## src/rtl/rst_seq_pkg.sv

```systemverilog
// Shared types for the reset sequencer: FSM state enum and counter width helper.
// No ports; imported by rst_seq_sync.
package rst_seq_pkg;

  typedef enum logic [1:0] {
    SYNC,
    HOLD,
    RELEASE,
    RUN
  } rst_seq_state_t;

  // Counter width able to hold 0..n, never narrower than one bit.
  function automatic int cnt_w(input int n);
    int w;
    w = $clog2(n + 1);
    return (w < 1) ? 1 : w;
  endfunction

endpackage

```

## src/rtl/rst_sync_chain.sv

```systemverilog
// Async-assert, sync-deassert shift chain whose D input is tied to 1.
// Ports: CLK clock, RST async active-high clear, q chain output.
module rst_sync_chain #(
  parameter int NUM_STAGES = 2
) (
  input  logic CLK,
  input  logic RST,
  output logic q
);

  logic [NUM_STAGES-1:0] chain;

  always_ff @(posedge CLK or posedge RST) begin
    if (RST) begin
      chain <= '0;
    end else begin
      chain <= {chain[NUM_STAGES-2:0], 1'b1};
    end
  end

  assign q = chain[NUM_STAGES-1];

endmodule

```

## src/rtl/rst_seq_sync.sv

```systemverilog
// Reset synchroniser plus ordered release of NUM_RSTS active-low channels.
// Ports: CLK, RST (async high), SW_RST (sync soft reset), SYNC_RST[NUM_RSTS], RST_DONE.
module rst_seq_sync
  import rst_seq_pkg::*;
#(
  parameter int NUM_STAGES  = 2,
  parameter int NUM_RSTS    = 3,
  parameter int HOLD_CYCLES = 4,
  parameter int GAP_CYCLES  = 2
) (
  input  logic                CLK,
  input  logic                RST,
  input  logic                SW_RST,
  output logic [NUM_RSTS-1:0] SYNC_RST,
  output logic                RST_DONE
);

  localparam int HW = cnt_w(HOLD_CYCLES);
  localparam int GW = cnt_w(GAP_CYCLES);
  localparam int IW = cnt_w(NUM_RSTS);

  // From SYNC the sampling edge itself counts as the first hold cycle,
  // so the load is one short. A soft reset reloads the full count
  // because the first low sample of SW_RST is the anchor edge.
  localparam logic [HW-1:0] HOLD_LOAD =
    HW'((HOLD_CYCLES > 0) ? HOLD_CYCLES - 1 : 0);
  localparam logic [HW-1:0] HOLD_FULL = HW'(HOLD_CYCLES);
  localparam logic [GW-1:0] GAP_LOAD =
    GW'((GAP_CYCLES > 0) ? GAP_CYCLES - 1 : 0);
  localparam logic [IW-1:0] LAST_IDX = IW'(NUM_RSTS - 1);

  rst_seq_state_t      state, state_n;
  logic [HW-1:0]       hold_cnt, hold_n;
  logic [GW-1:0]       gap_cnt, gap_n;
  logic [IW-1:0]       idx, idx_n;
  logic [NUM_RSTS-1:0] sync_n;
  logic                done_n;
  logic                chain_out;
  logic                rel0;

  rst_sync_chain #(
    .NUM_STAGES(NUM_STAGES)
  ) u_chain (
    .CLK(CLK),
    .RST(RST),
    .q  (chain_out)
  );

  always_ff @(posedge CLK or posedge RST) begin
    if (RST) begin
      state    <= SYNC;
      hold_cnt <= '0;
      gap_cnt  <= '0;
      idx      <= '0;
      SYNC_RST <= '0;
      RST_DONE <= 1'b0;
    end else begin
      state    <= state_n;
      hold_cnt <= hold_n;
      gap_cnt  <= gap_n;
      idx      <= idx_n;
      SYNC_RST <= sync_n;
      RST_DONE <= done_n;
    end
  end

  always_comb begin
    state_n = state;
    hold_n  = hold_cnt;
    gap_n   = gap_cnt;
    idx_n   = idx;
    sync_n  = SYNC_RST;
    done_n  = RST_DONE;
    rel0    = 1'b0;

    if (state != SYNC && SW_RST) begin
      state_n = HOLD;
      hold_n  = HOLD_FULL;
      gap_n   = '0;
      idx_n   = '0;
      sync_n  = '0;
      done_n  = 1'b0;
    end else begin
      unique case (state)
        SYNC: begin
          if (chain_out) begin
            if (HOLD_CYCLES == 0) begin
              rel0 = 1'b1;
            end else begin
              state_n = HOLD;
              hold_n  = HOLD_LOAD;
            end
          end
        end
        HOLD: begin
          if (hold_cnt == '0) begin
            rel0 = 1'b1;
          end else begin
            hold_n = hold_cnt - HW'(1);
          end
        end
        RELEASE: begin
          if (gap_cnt == '0) begin
            for (int i = 0; i < NUM_RSTS; i++) begin
              if (IW'(i) == idx) begin
                sync_n[i] = 1'b1;
              end
            end
            if (idx == LAST_IDX) begin
              done_n  = 1'b1;
              state_n = RUN;
            end else begin
              idx_n = idx + IW'(1);
              gap_n = GAP_LOAD;
            end
          end else begin
            gap_n = gap_cnt - GW'(1);
          end
        end
        RUN: begin
        end
        default: begin
          state_n = SYNC;
        end
      endcase

      // Channel 0 release; with no gap (or a single channel) every
      // channel goes together and the sequence is complete.
      if (rel0) begin
        if (GAP_CYCLES == 0 || NUM_RSTS == 1) begin
          sync_n  = '1;
          done_n  = 1'b1;
          state_n = RUN;
        end else begin
          sync_n[0] = 1'b1;
          idx_n     = IW'(1);
          gap_n     = GAP_LOAD;
          state_n   = RELEASE;
        end
      end
    end
  end

endmodule
```

## config.mk

```make
export PLATFORM = ihp-sg13g2
export DESIGN_NAME = rst_seq_sync
export DESIGN_NICKNAME = d
export VERILOG_FILES = /design/src/rtl/rst_seq_pkg.sv /design/src/rtl/rst_sync_chain.sv /design/src/rtl/rst_seq_sync.sv
export SDC_FILE = /design/constraint.sdc
export NUM_CORES = 1
export LEC_CHECK = 0
export BUFFER_PORTS_ARGS = -buffer_cell sg13g2_buf_2
export CORE_AREA = 18 18 81 84
export DETAILED_ROUTE_END_ITERATION = 8
export DIE_AREA = 0 0 99 102
export SYNTH_ARGS = -nofsm -noshare
export SYNTH_HDL_FRONTEND = slang
export SYNTH_SLANG_ARGS = --single-unit
```

## constraint.sdc

```tcl
create_clock -name CLK -period 1.2 [get_ports CLK]
set_input_delay 0.24 -clock CLK [delete_from_list [all_inputs] [get_ports CLK]]
set_output_delay 0.24 -clock CLK [all_outputs]
set_load 0.01 [all_outputs]
```

==> reports/qor.txt, run 1 <==
# port buffers - 6
Die Wd - 99 µm
Initial antenna violation count - 0
Post-synthesis cell count - 79
Slew Limit Fails - 0
Fmax - 1030 MHz
Worst Path Buf+Inv - 1
Synth top area cells - dfrbpq_1, nor2_1, a21oi_1
Sequential area share after synthesis - 53.5%
Syn_nets - 82
Cts hold-fix bufs - 0
Area grow syn2layout - 6.22%
Total track usage - 2.98%
Mapped cell area - 1280 µm²
Syn. warnings - 1
RSZ-0062 raised after global routing - no
Pleak - 168 nW
Die ar. - 10100 µm²
Share of cells above drive strength 1 - 15.7%
Max stage delay on crit path - 0.27 ns
Count leader, synth - nor2_1
Status - completed
Crit path max fanout - 7
Starting Density - 32.0%
Total core area - 4010 µm²
DRC viols - 0
WL/cell - 22.0 µm
Startpoint types - flop
Num CTS Buffers - 3
First-pass GRT wire length - 3240 µm
Vias in the first global route - 567
Post-synth top area share - 53.5%
Slew @ Worst Pin - 0.326 ns
CTS tree - built
PwrDens - 993 nW/µm²
Synth unique cells - 21
Max-fanout violation count - 0
Post-DRT Antenna Nets - 0
Post-synth top area cell - dfrbpq_1
WHS Path Cells - 0
CTS clk-pin slew, worst paths - 0.08 ns
Worst min path class - flop to flop
Row cnt - 17
Nets - 94
Endpoints failing setup - 0
Post CTS Setup Buffer Count - 0
Max cap viols - 0
Layout Cells excl Fill - 89
Final Hold Fails - 0
Yosys reg bits - 14
Clock skew - 0.000901 ns
DP HPWL - 1500 µm
Gpl congestion - 0.471
Slew HR - 87.0%
Ys flop type - dfrbpq_1
Crit path required time - 1.25 ns
Root buf cell - buf_2
Longest Clk Path Bufs - 2
CTS sink count - 14
Setup TNS - 0 ns
Die Y - 102 µm
# IOs - 7
DR pass1 iterations - 4
Vias post-DR - 568
Htree depth - 1
Max VDD drop - 7.73 mV
Endpoint class of the critical path - flop
Clk Latency, worst-skew pair - 0.17 ns
Synthesized area per cell - 16.2 µm²
Vias per cell - 6.38
Tmin final - 0.972 ns
Critical-path top delay cell - dfrbpq_1
Post-CTS sizing - 0
DRT iter0 DRCs - 38
Final Cycle Share - 81.0%
GRT overflow - 0
Largest net degree at the start of global routing - 9
Top delay family on crit path - flip-flops
Worst path arrival time - 1.02 ns
Placed Cells - 86
Crit path depth - 5
Total Wirelength - 1960 µm
Commonest cells in the synthesized netlist - nor2_1, dfrbpq_1, a21oi_1
Kind of critical path - flop to flop
Worst path cell trace - nand2b_2 -> nor4_2 -> buf_1 -> o21ai_1 -> a21oi_1
Ant diodes - 0
R2R cell count - 5
N_taps - 0
per-layer routing:
layer | GRT usage, % | vias to the layer above | wire length (µm)
Metal5 | 0 | - | 0
Metal4 | 0 | 0 | 35
Metal3 | 4.83 | 8 | 864
Metal2 | 7.33 | 267 | 1060
Metal1 | - | 293 | -
power by group:
part | switching [mW] | internal [mW]
clock network | 0.0891 | 0.0504
logic | 0.188 | 0.171
registers | 0.0794 | 0.775
worst reg2reg max path, stage by stage (launching register included):
cell	delay [ns]
dfrbpq_1	0.27
nand2b_2	0.08
nor4_2	0.17
buf_1	0.18
o21ai_1	0.09
a21oi_1	0.07
state kept, by name, summed over array words and instances, names as in the netlist:
| register | count |
|---|---|
| SYNC_RST | 3 |
| gap_cnt | 2 |
| hold_cnt | 3 |
| idx | 2 |
| state | 2 |
| u_chain.chain | 2 |
kinds of logic after synthesis:
logic type / count (synthesis) / share of synthesized area, %
AOI/OAI and AO/OA: 18 / 13.4
xor gates and xnor gates: 1 / 1.13
buffers and inverters: 6 / 4.10
DFF: 14 / 53.5
muxes: 1 / 1.41
other: 1 / 0.566
and+or+nand+nor: 38 / 25.9
path summary, 6_finish.rpt:
| path | from | end | slack [ns] |
|---|---|---|---|
| max reg2reg | state[0] | idx[0] | 0.23 |
| min in group asynchronous | RST | u_chain.chain[0] | 0.42 |
| min reg2reg | u_chain.chain[0] | u_chain.chain[1] | 0.21 |
| max in group asynchronous | RST | state[0] | 0.61 |
| min | u_chain.chain[0] | u_chain.chain[1] | 0.21 |
| max | state[0] | idx[0] | 0.23 |
layout make-up:
class	count	area, µm²
fill	273	2650
sequential	14	686
multi-input combinational	58	537
timing repair buffer	9	83.5
clock buffer	3	27.2
inverter	4	21.8
tie	1	7.26
cell usage in the layout, fill, tap and decap left out, types with 2 or more instances in the layout:
cell type / synthesis / final
nor2_1: 18 / 18
inv_1: 4 / 4
a21o_1: 2 / 2
buf_2: 0 / 9
nor3_1: 6 / 6
nand2b_1: 3 / 3
a21oi_1: 8 / 8
nor2b_1: 2 / 2
nand2_1: 3 / 3
buf_1: 1 / 2
o21ai_1: 7 / 7
dfrbpq_1: 14 / 14
nand2b_2: 2 / 2
stage by stage:
| stage | setup WS [ns] | total power, mW | instance area [µm²] | hold WS (ns) | util, % |
|---|---|---|---|---|---|
| finish | 0.228 | 1.35 | 1360 | 0.209 | 34.0 |
| global route | 0.160 | 1.42 | 1360 | 0.218 | 34.0 |
| CTS | 0.240 | 1.36 | 1360 | 0.213 | 34.0 |
| detailed placement | 0.246 | 1.22 | 1340 | 0.192 | 33.3 |
| global placement | 0.255 | 1.21 | 1340 | 0.188 | 33.3 |
| floorplan | 0.289 | 1.15 | 1280 | 0.184 | - |
Power figures use the tool's default switching activity.
==> run 2, diff against run 1 <==
Clock period 1.2 ns to 0.9 ns, I/O delays scaled along.
==> run 2 against run 1 <==
Compared with the run above: register-to-register slack worse by 0.21 ns; global-route usage rose by 0.30 points; combinational power grew 110%; sequential share of layout area shrank 6.2 points; largest power group unchanged; wire length up 6.1%; core utilization up 5.1 points; largest cell class unchanged; clock-buffer cell count unchanged; clock skew grew 0.0053 ns; die area did not move; via count up 11%; sequential cell count unchanged; critical path depth rose by 1.
==> reports/qor.txt, run 2 (same netlist as run 1, synthesis figures left out) <==
N_taps - 0 (unchanged)
Htree depth - 1 (unchanged)
CTS sink count - 14 (unchanged)
Max VDD drop - 7.91 mV (+2.4%)
Num CTS Buffers - 3 (unchanged)
Ant diodes - 0 (unchanged)
Worst min path class - flop to flop
Kind of critical path - flop to flop
Max stage delay on crit path - 0.20 ns (-0.07 ns)
Largest net degree at the start of global routing - 9 (unchanged)
Fmax - 1130 MHz (+10%)
Total core area - 4010 µm² (unchanged)
Final setup margin - 0.0172 ns (-0.211 ns)
Critical-path top delay cell - dfrbpq_2
Clk Latency, worst-skew pair - 0.18 ns (about the same)
Max-fanout violation count - 0 (unchanged)
Longest Clk Path Bufs - 2 (unchanged)
WL/cell - 19.6 µm (-11%)
Slew @ Worst Pin - 0.197 ns (-0.129 ns)
# IOs - 7 (unchanged)
GRT overflow - 0 (unchanged)
Vias per cell - 5.93 (-7.0%)
PwrDens - 1300 nW/µm² (+31%)
Most frequent cells in the layout - nor2_1, buf_1, buf_2
Fin Hold WS - 0.195 ns (-0.0141 ns)
Crit path required time - 0.97 ns (-0.28 ns)
Share of cells above drive strength 1 - 25.5% (+9.7 points)
Die ar. - 10100 µm² (unchanged)
Slew HR - 92.1% (+5.1 points)
RSZ-0062 raised after global routing - yes
Status - completed
Placed Cells - 96 (+12%)
CTS clk-pin slew, worst paths - 0.08 ns (about the same)
# port buffers - 6 (unchanged)
Row cnt - 17 (unchanged)
Final Power - 2.05 mW (+51%)
Comb power frac - 36.3% (+9.8 points)
Worst path arrival time - 0.95 ns (-0.07 ns)
Startpoint types - flop
Sw Share - 26.3% (-0.079 points)
Top flop regs - SYNC_RST (3), hold_cnt (3)
Top delay family on crit path - buffers and inverters
Clock skew - 0.00616 ns (+0.00526 ns)
Initial antenna violation count - 0 (unchanged)
Starting Density - 32.0% (unchanged)
Tmin final - 0.883 ns (-0.0891 ns)
Final Cycle Share - 98.1% (+17 points)
Pleak - 161 nW (-4.4%)
Post-DRT Antenna Nets - 0 (unchanged)
Sequential power share - 54.5% (-8.6 points)
Pint - 1.51 mW (+51%)
Slew Limit Fails - 0 (unchanged)
Endpoint class of the critical path - flop
Total Wirelength - 2080 µm (+6.1%)
Commonest non-fill, non-tap cell in the layout - nor2_1
First-pass GRT wire length - 3640 µm (+12%)
Nets - 111 (+18%)
Root buf cell - buf_2
Clk pwr share - 9.2% (-1.1 points)
Vias post-DR - 629 (+11%)
Die Y - 102 µm (unchanged)
Worst path cell trace - nand2b_2 -> nor4_2 -> buf_2 -> buf_1 -> nor3_2 -> a21o_1
Crit path max fanout - 5 (-2)
DP HPWL - 1600 µm (+7.0%)
Final Hold Fails - 0 (unchanged)
Die Wd - 99 µm (unchanged)
Worst Path Buf+Inv - 2 (+1)
DRC viols - 0 (unchanged)
Max cap viols - 0 (unchanged)
DR pass1 iterations - 4 (unchanged)
Vias in the first global route - 619 (+9.2%)
Fin util - 39.1% (+5.1 points)
Layout Cells excl Fill - 106 (+19%)
Endpoints failing setup - 0 (unchanged)
Area grow syn2layout - 22.2%
Total track usage - 3.29% (+0.30 points)
DRT iter0 DRCs - 51 (+34%)
Psw - 0.537 mW (+51%)
CTS tree - built
Setup Slack @ Placement - -0.0236 ns (-0.270 ns)
Gpl congestion - 0.470 (-0.19%)
-- run 2: cell count changes in the layout (fill, tap and decap cells not counted), moves of 2 or more --
| cell | before | now |
|---|---|---|
| a21oi_2 | 0 | 2 |
| nor3_2 | 0 | 2 |
| nor3_1 | 6 | 4 |
| dfrbpq_2 | 0 | 3 |
| a21oi_1 | 8 | 6 |
| buf_8 | 0 | 3 |
| buf_2 | 9 | 12 |
| buf_1 | 2 | 14 |
| dfrbpq_1 | 14 | 11 |
-- run 2: metrics by stage --
stage          cell area, µm²  setup TNS, ns
5_1_grt                  1570         -0.134
4_1_cts                  1470       -0.00761
3_5_place_dp             1420        -0.0256
6_report                 1570              0
2_1_floorplan            1280        -0.0109
3_3_place_gp             1420              0
-- run 2: area by class of cell --
type	instances	area [µm²]
Timing Repair Buffer	26	254
Tie cell	1	7.26
Fill cell	252	2440
Inverter	4	21.8
Clock buffer	3	27.2
Multi-Input combinational cell	58	566
Sequential cell	14	691
-- run 2: final timing paths --
path	start	endpoint	slack, ns	cells past startpoint
worst max register to register	hold_cnt[2]	hold_cnt[0]	0.02	6
worst min register to register	u_chain.chain[0]	u_chain.chain[1]	0.20	0
worst max-delay path	hold_cnt[2]	hold_cnt[0]	0.02	6
worst min-delay path	u_chain.chain[0]	u_chain.chain[1]	0.20	0
max in group asynchronous	RST	SYNC_RST[0]	0.42	3
min in group asynchronous	RST	u_chain.chain[1]	0.35	2
-- run 2: what timing repair did --
item	CTS	global route
pin swaps	2	4
resized for setup	2	11
hold buffers	0	0
setup endpoints to repair	3	7
setup buffers	3	4
-- run 2: metal layers --
layer	up-vias	global-route usage [%]	wire [µm]
Metal1	331	-	-
Metal2	274	8.65	1110
Metal3	21	4.87	851
Metal4	3	0	101
Metal5	-	0	18
-- run 2: power groups by stage --
stage	sequential (mW)	clock (mW)	combinational (mW)
6_report	1.11	0.188	0.743
5_1_grt	1.13	0.216	0.828
4_1_cts	1.11	0.195	0.613
3_5_place_dp	1.12	0	0.569
3_3_place_gp	1.12	0	0.545
2_1_floorplan	1.13	0	0.405
==> run 3, diff against run 2 <==
Settings changed: CTS_BUF_LIST set to sg13g2_buf_2 sg13g2_buf_4 sg13g2_buf_8, REMOVE_ABC_BUFFERS set to 1.
==> run 3 against run 2 <==
Compared with the run above: sequential share of layout area up 2.5 points; core utilization decreased by 2.3 points; total power decreased by 6.3%; global-route usage fell by 0.32 points; sequential power about the same; clock-buffer cell count did not move; worst setup slack got worse by 0.00055 ns; largest power group unchanged.
==> reports/qor.txt, run 3 (same netlist as run 1, synthesis figures left out) <==
Status - completed
DRT iter0 DRCs - 43 (-16%)
Top delay family on crit path - simple AND/OR/NAND/NOR gates
First-pass GRT wire length - 3300 µm (-9.3%)
Final Hold Fails - 0 (unchanged)
Slew @ Worst Pin - 0.186 ns (-0.0114 ns)
Worst R2R Start - hold_cnt[2]
DRC viols - 0 (unchanged)
CTS sink count - 14 (unchanged)
Total core area - 4010 µm² (unchanged)
Worst Path Buf+Inv - 1 (-1)
Pleak - 163 nW (+1.4%)
Kind of critical path - flop to flop
Most frequent cells in the layout - nor2_1, dfrbpq_1, buf_1
Nets - 106 (-4.5%)
DR pass1 iterations - 2 (-2)
Setup Slack @ Placement - -0.0707 ns (-0.0472 ns)
CTS clk-pin slew, worst paths - 0.08 ns (about the same)
Cts hold-fix bufs - 0 (unchanged)
Starting Density - 32.0% (unchanged)
Worst min path class - primary input to flop
Die ar. - 10100 µm² (unchanged)
Reg2Reg Capture Point - idx[0]
Crit path depth - 5 (-1)
Max VDD drop - 6.66 mV (-16%)
WL/cell - 19.7 µm (+0.11%)
Vias in the first global route - 599 (-3.2%)
Total Wirelength - 1990 µm (-4.6%)
GRT overflow - 0 (unchanged)
Worst path arrival time - 0.94 ns (about the same)
Reg-to-reg setup timing slack - 0.02 ns (about the same)
Num CTS Buffers - 3 (unchanged)
Highest metal layer with signal wires - Metal3
PwrDens - 1300 nW/µm² (-0.58%)
Worst Setup EP - idx[0]
Fin Hold WS - 0.177 ns (-0.0180 ns)
Crit path max fanout - 4 (-1)
Vias post-DR - 581 (-7.6%)
Final Cycle Share - 98.1% (about the same)
CP Launch Point - hold_cnt[2]
Max-fanout violation count - 0 (unchanged)
Vias per cell - 5.75 (-3.1%)
# IOs - 7 (unchanged)
Worst path cell trace - nand2b_2 -> nor4_2 -> buf_2 -> o21ai_1 -> a21oi_1
DR WL Metal4 - 0 µm (-100%)
Die Y - 102 µm (unchanged)
Tmin final - 0.883 ns (+0.000554 ns)
Largest net degree at the start of global routing - 9 (unchanged)
Critical-path top delay cell - dfrbpq_2
Metal3 WL - 870 µm (+2.2%)
Area grow syn2layout - 15.1%
Endpoints failing setup - 0 (unchanged)
Die Wd - 99 µm (unchanged)
DP HPWL - 1490 µm (-7.4%)
Max cap viols - 0 (unchanged)
Initial antenna violation count - 0 (unchanged)
Endpoint class of the critical path - flop
Final setup margin - 0.0167 ns (-0.000554 ns)
Row cnt - 17 (unchanged)
Top flop regs - SYNC_RST (3), hold_cnt (3)
Htree depth - 1 (unchanged)
R2R cell count - 5 (-1)
WL Metal2 - 1120 µm (+0.54%)
# port buffers - 6 (unchanged)
Crit path required time - 0.95 ns (-0.02 ns)
Max stage delay on crit path - 0.21 ns (about the same)
Slew Limit Fails - 0 (unchanged)
Longest Clk Path Bufs - 2 (unchanged)
N_taps - 0 (unchanged)
Startpoint types - flop
Slew HR - 92.6% (+0.45 points)
Post-DRT Antenna Nets - 0 (unchanged)
Fmax - 1130 MHz (about the same)
Total track usage - 2.96% (-0.32 points)
Clk Latency, worst-skew pair - 0.17 ns (about the same)
Gpl congestion - 0.457 (-2.7%)
Commonest non-fill, non-tap cell in the layout - nor2_1
RSZ-0062 raised after global routing - yes
Root buf cell - buf_2
Ant diodes - 0 (unchanged)
CTS tree - built
Share of cells above drive strength 1 - 20.8% (-4.7 points)
Clock skew - 0.000998 ns (-0.00516 ns)
-- run 3: worst min-delay path by stage --
| stage | cells after the start | end | start | slack [ns] |
|---|---|---|---|---|
| global route | 2 | state[1] | SW_RST | 0.17 |
| floorplan | 0 | u_chain.chain[1] | u_chain.chain[0] | 0.18 |
| detailed placement | 0 | u_chain.chain[1] | u_chain.chain[0] | 0.18 |
| global placement | 0 | u_chain.chain[1] | u_chain.chain[0] | 0.19 |
| finish | 2 | state[1] | SW_RST | 0.18 |
| CTS | 2 | state[1] | SW_RST | 0.17 |
-- run 3: final cells by class --
cell class	instances	area, µm²
fillers	266	2530
flip-flops and latches	14	688
multi-input cells	58	559
repair buffers	21	174
clock buffers	3	27.2
inverters	4	21.8
tie cells	1	7.26
-- run 3: repair_timing --
action | in CTS | in global routing
hold endpoints to repair | 0 | 0
setup endpoints to repair | 5 | 10
gates cloned | 0 | 0
resized for setup | 3 | 3
setup buffers | 3 | 2
pin swaps | 5 | 3
-- run 3: report_power, final --
part           internal (mW)  switching [mW]
Combinational          0.304           0.319
Clock                 0.0673           0.122
Sequential              1.04          0.0666
-- run 3: worst reg2reg max path: cells and delay by family, from the launching register on --
kind / cells / stage delay [ns]
AND/OR/NAND/NOR: 2 / 0.27
buffers and inverters: 1 / 0.15
flip-flops: 1 / 0.21
AO/OA/AOI/OAI: 2 / 0.13
-- run 3: through the flow --
stage                     instances  cell area (µm²)  power, mW  setup TNS (ns)  util, %
after floorplan                  77             1250       1.49         -0.0114        -
after global placement           93             1390       1.65          -0.109     34.6
after detailed placement         93             1390       1.66          -0.162     34.6
after CTS                        99             1450       1.89          -0.172     36.2
after global routing            101             1480       2.03          -0.197     36.8
final                           101             1480       1.92               0     36.8
-- run 3: metal layers --
layer	GRT usage, %	vias up
Metal5	0	-
Metal4	0	0
Metal3	4.94	0
Metal2	7.10	263
Metal1	-	318
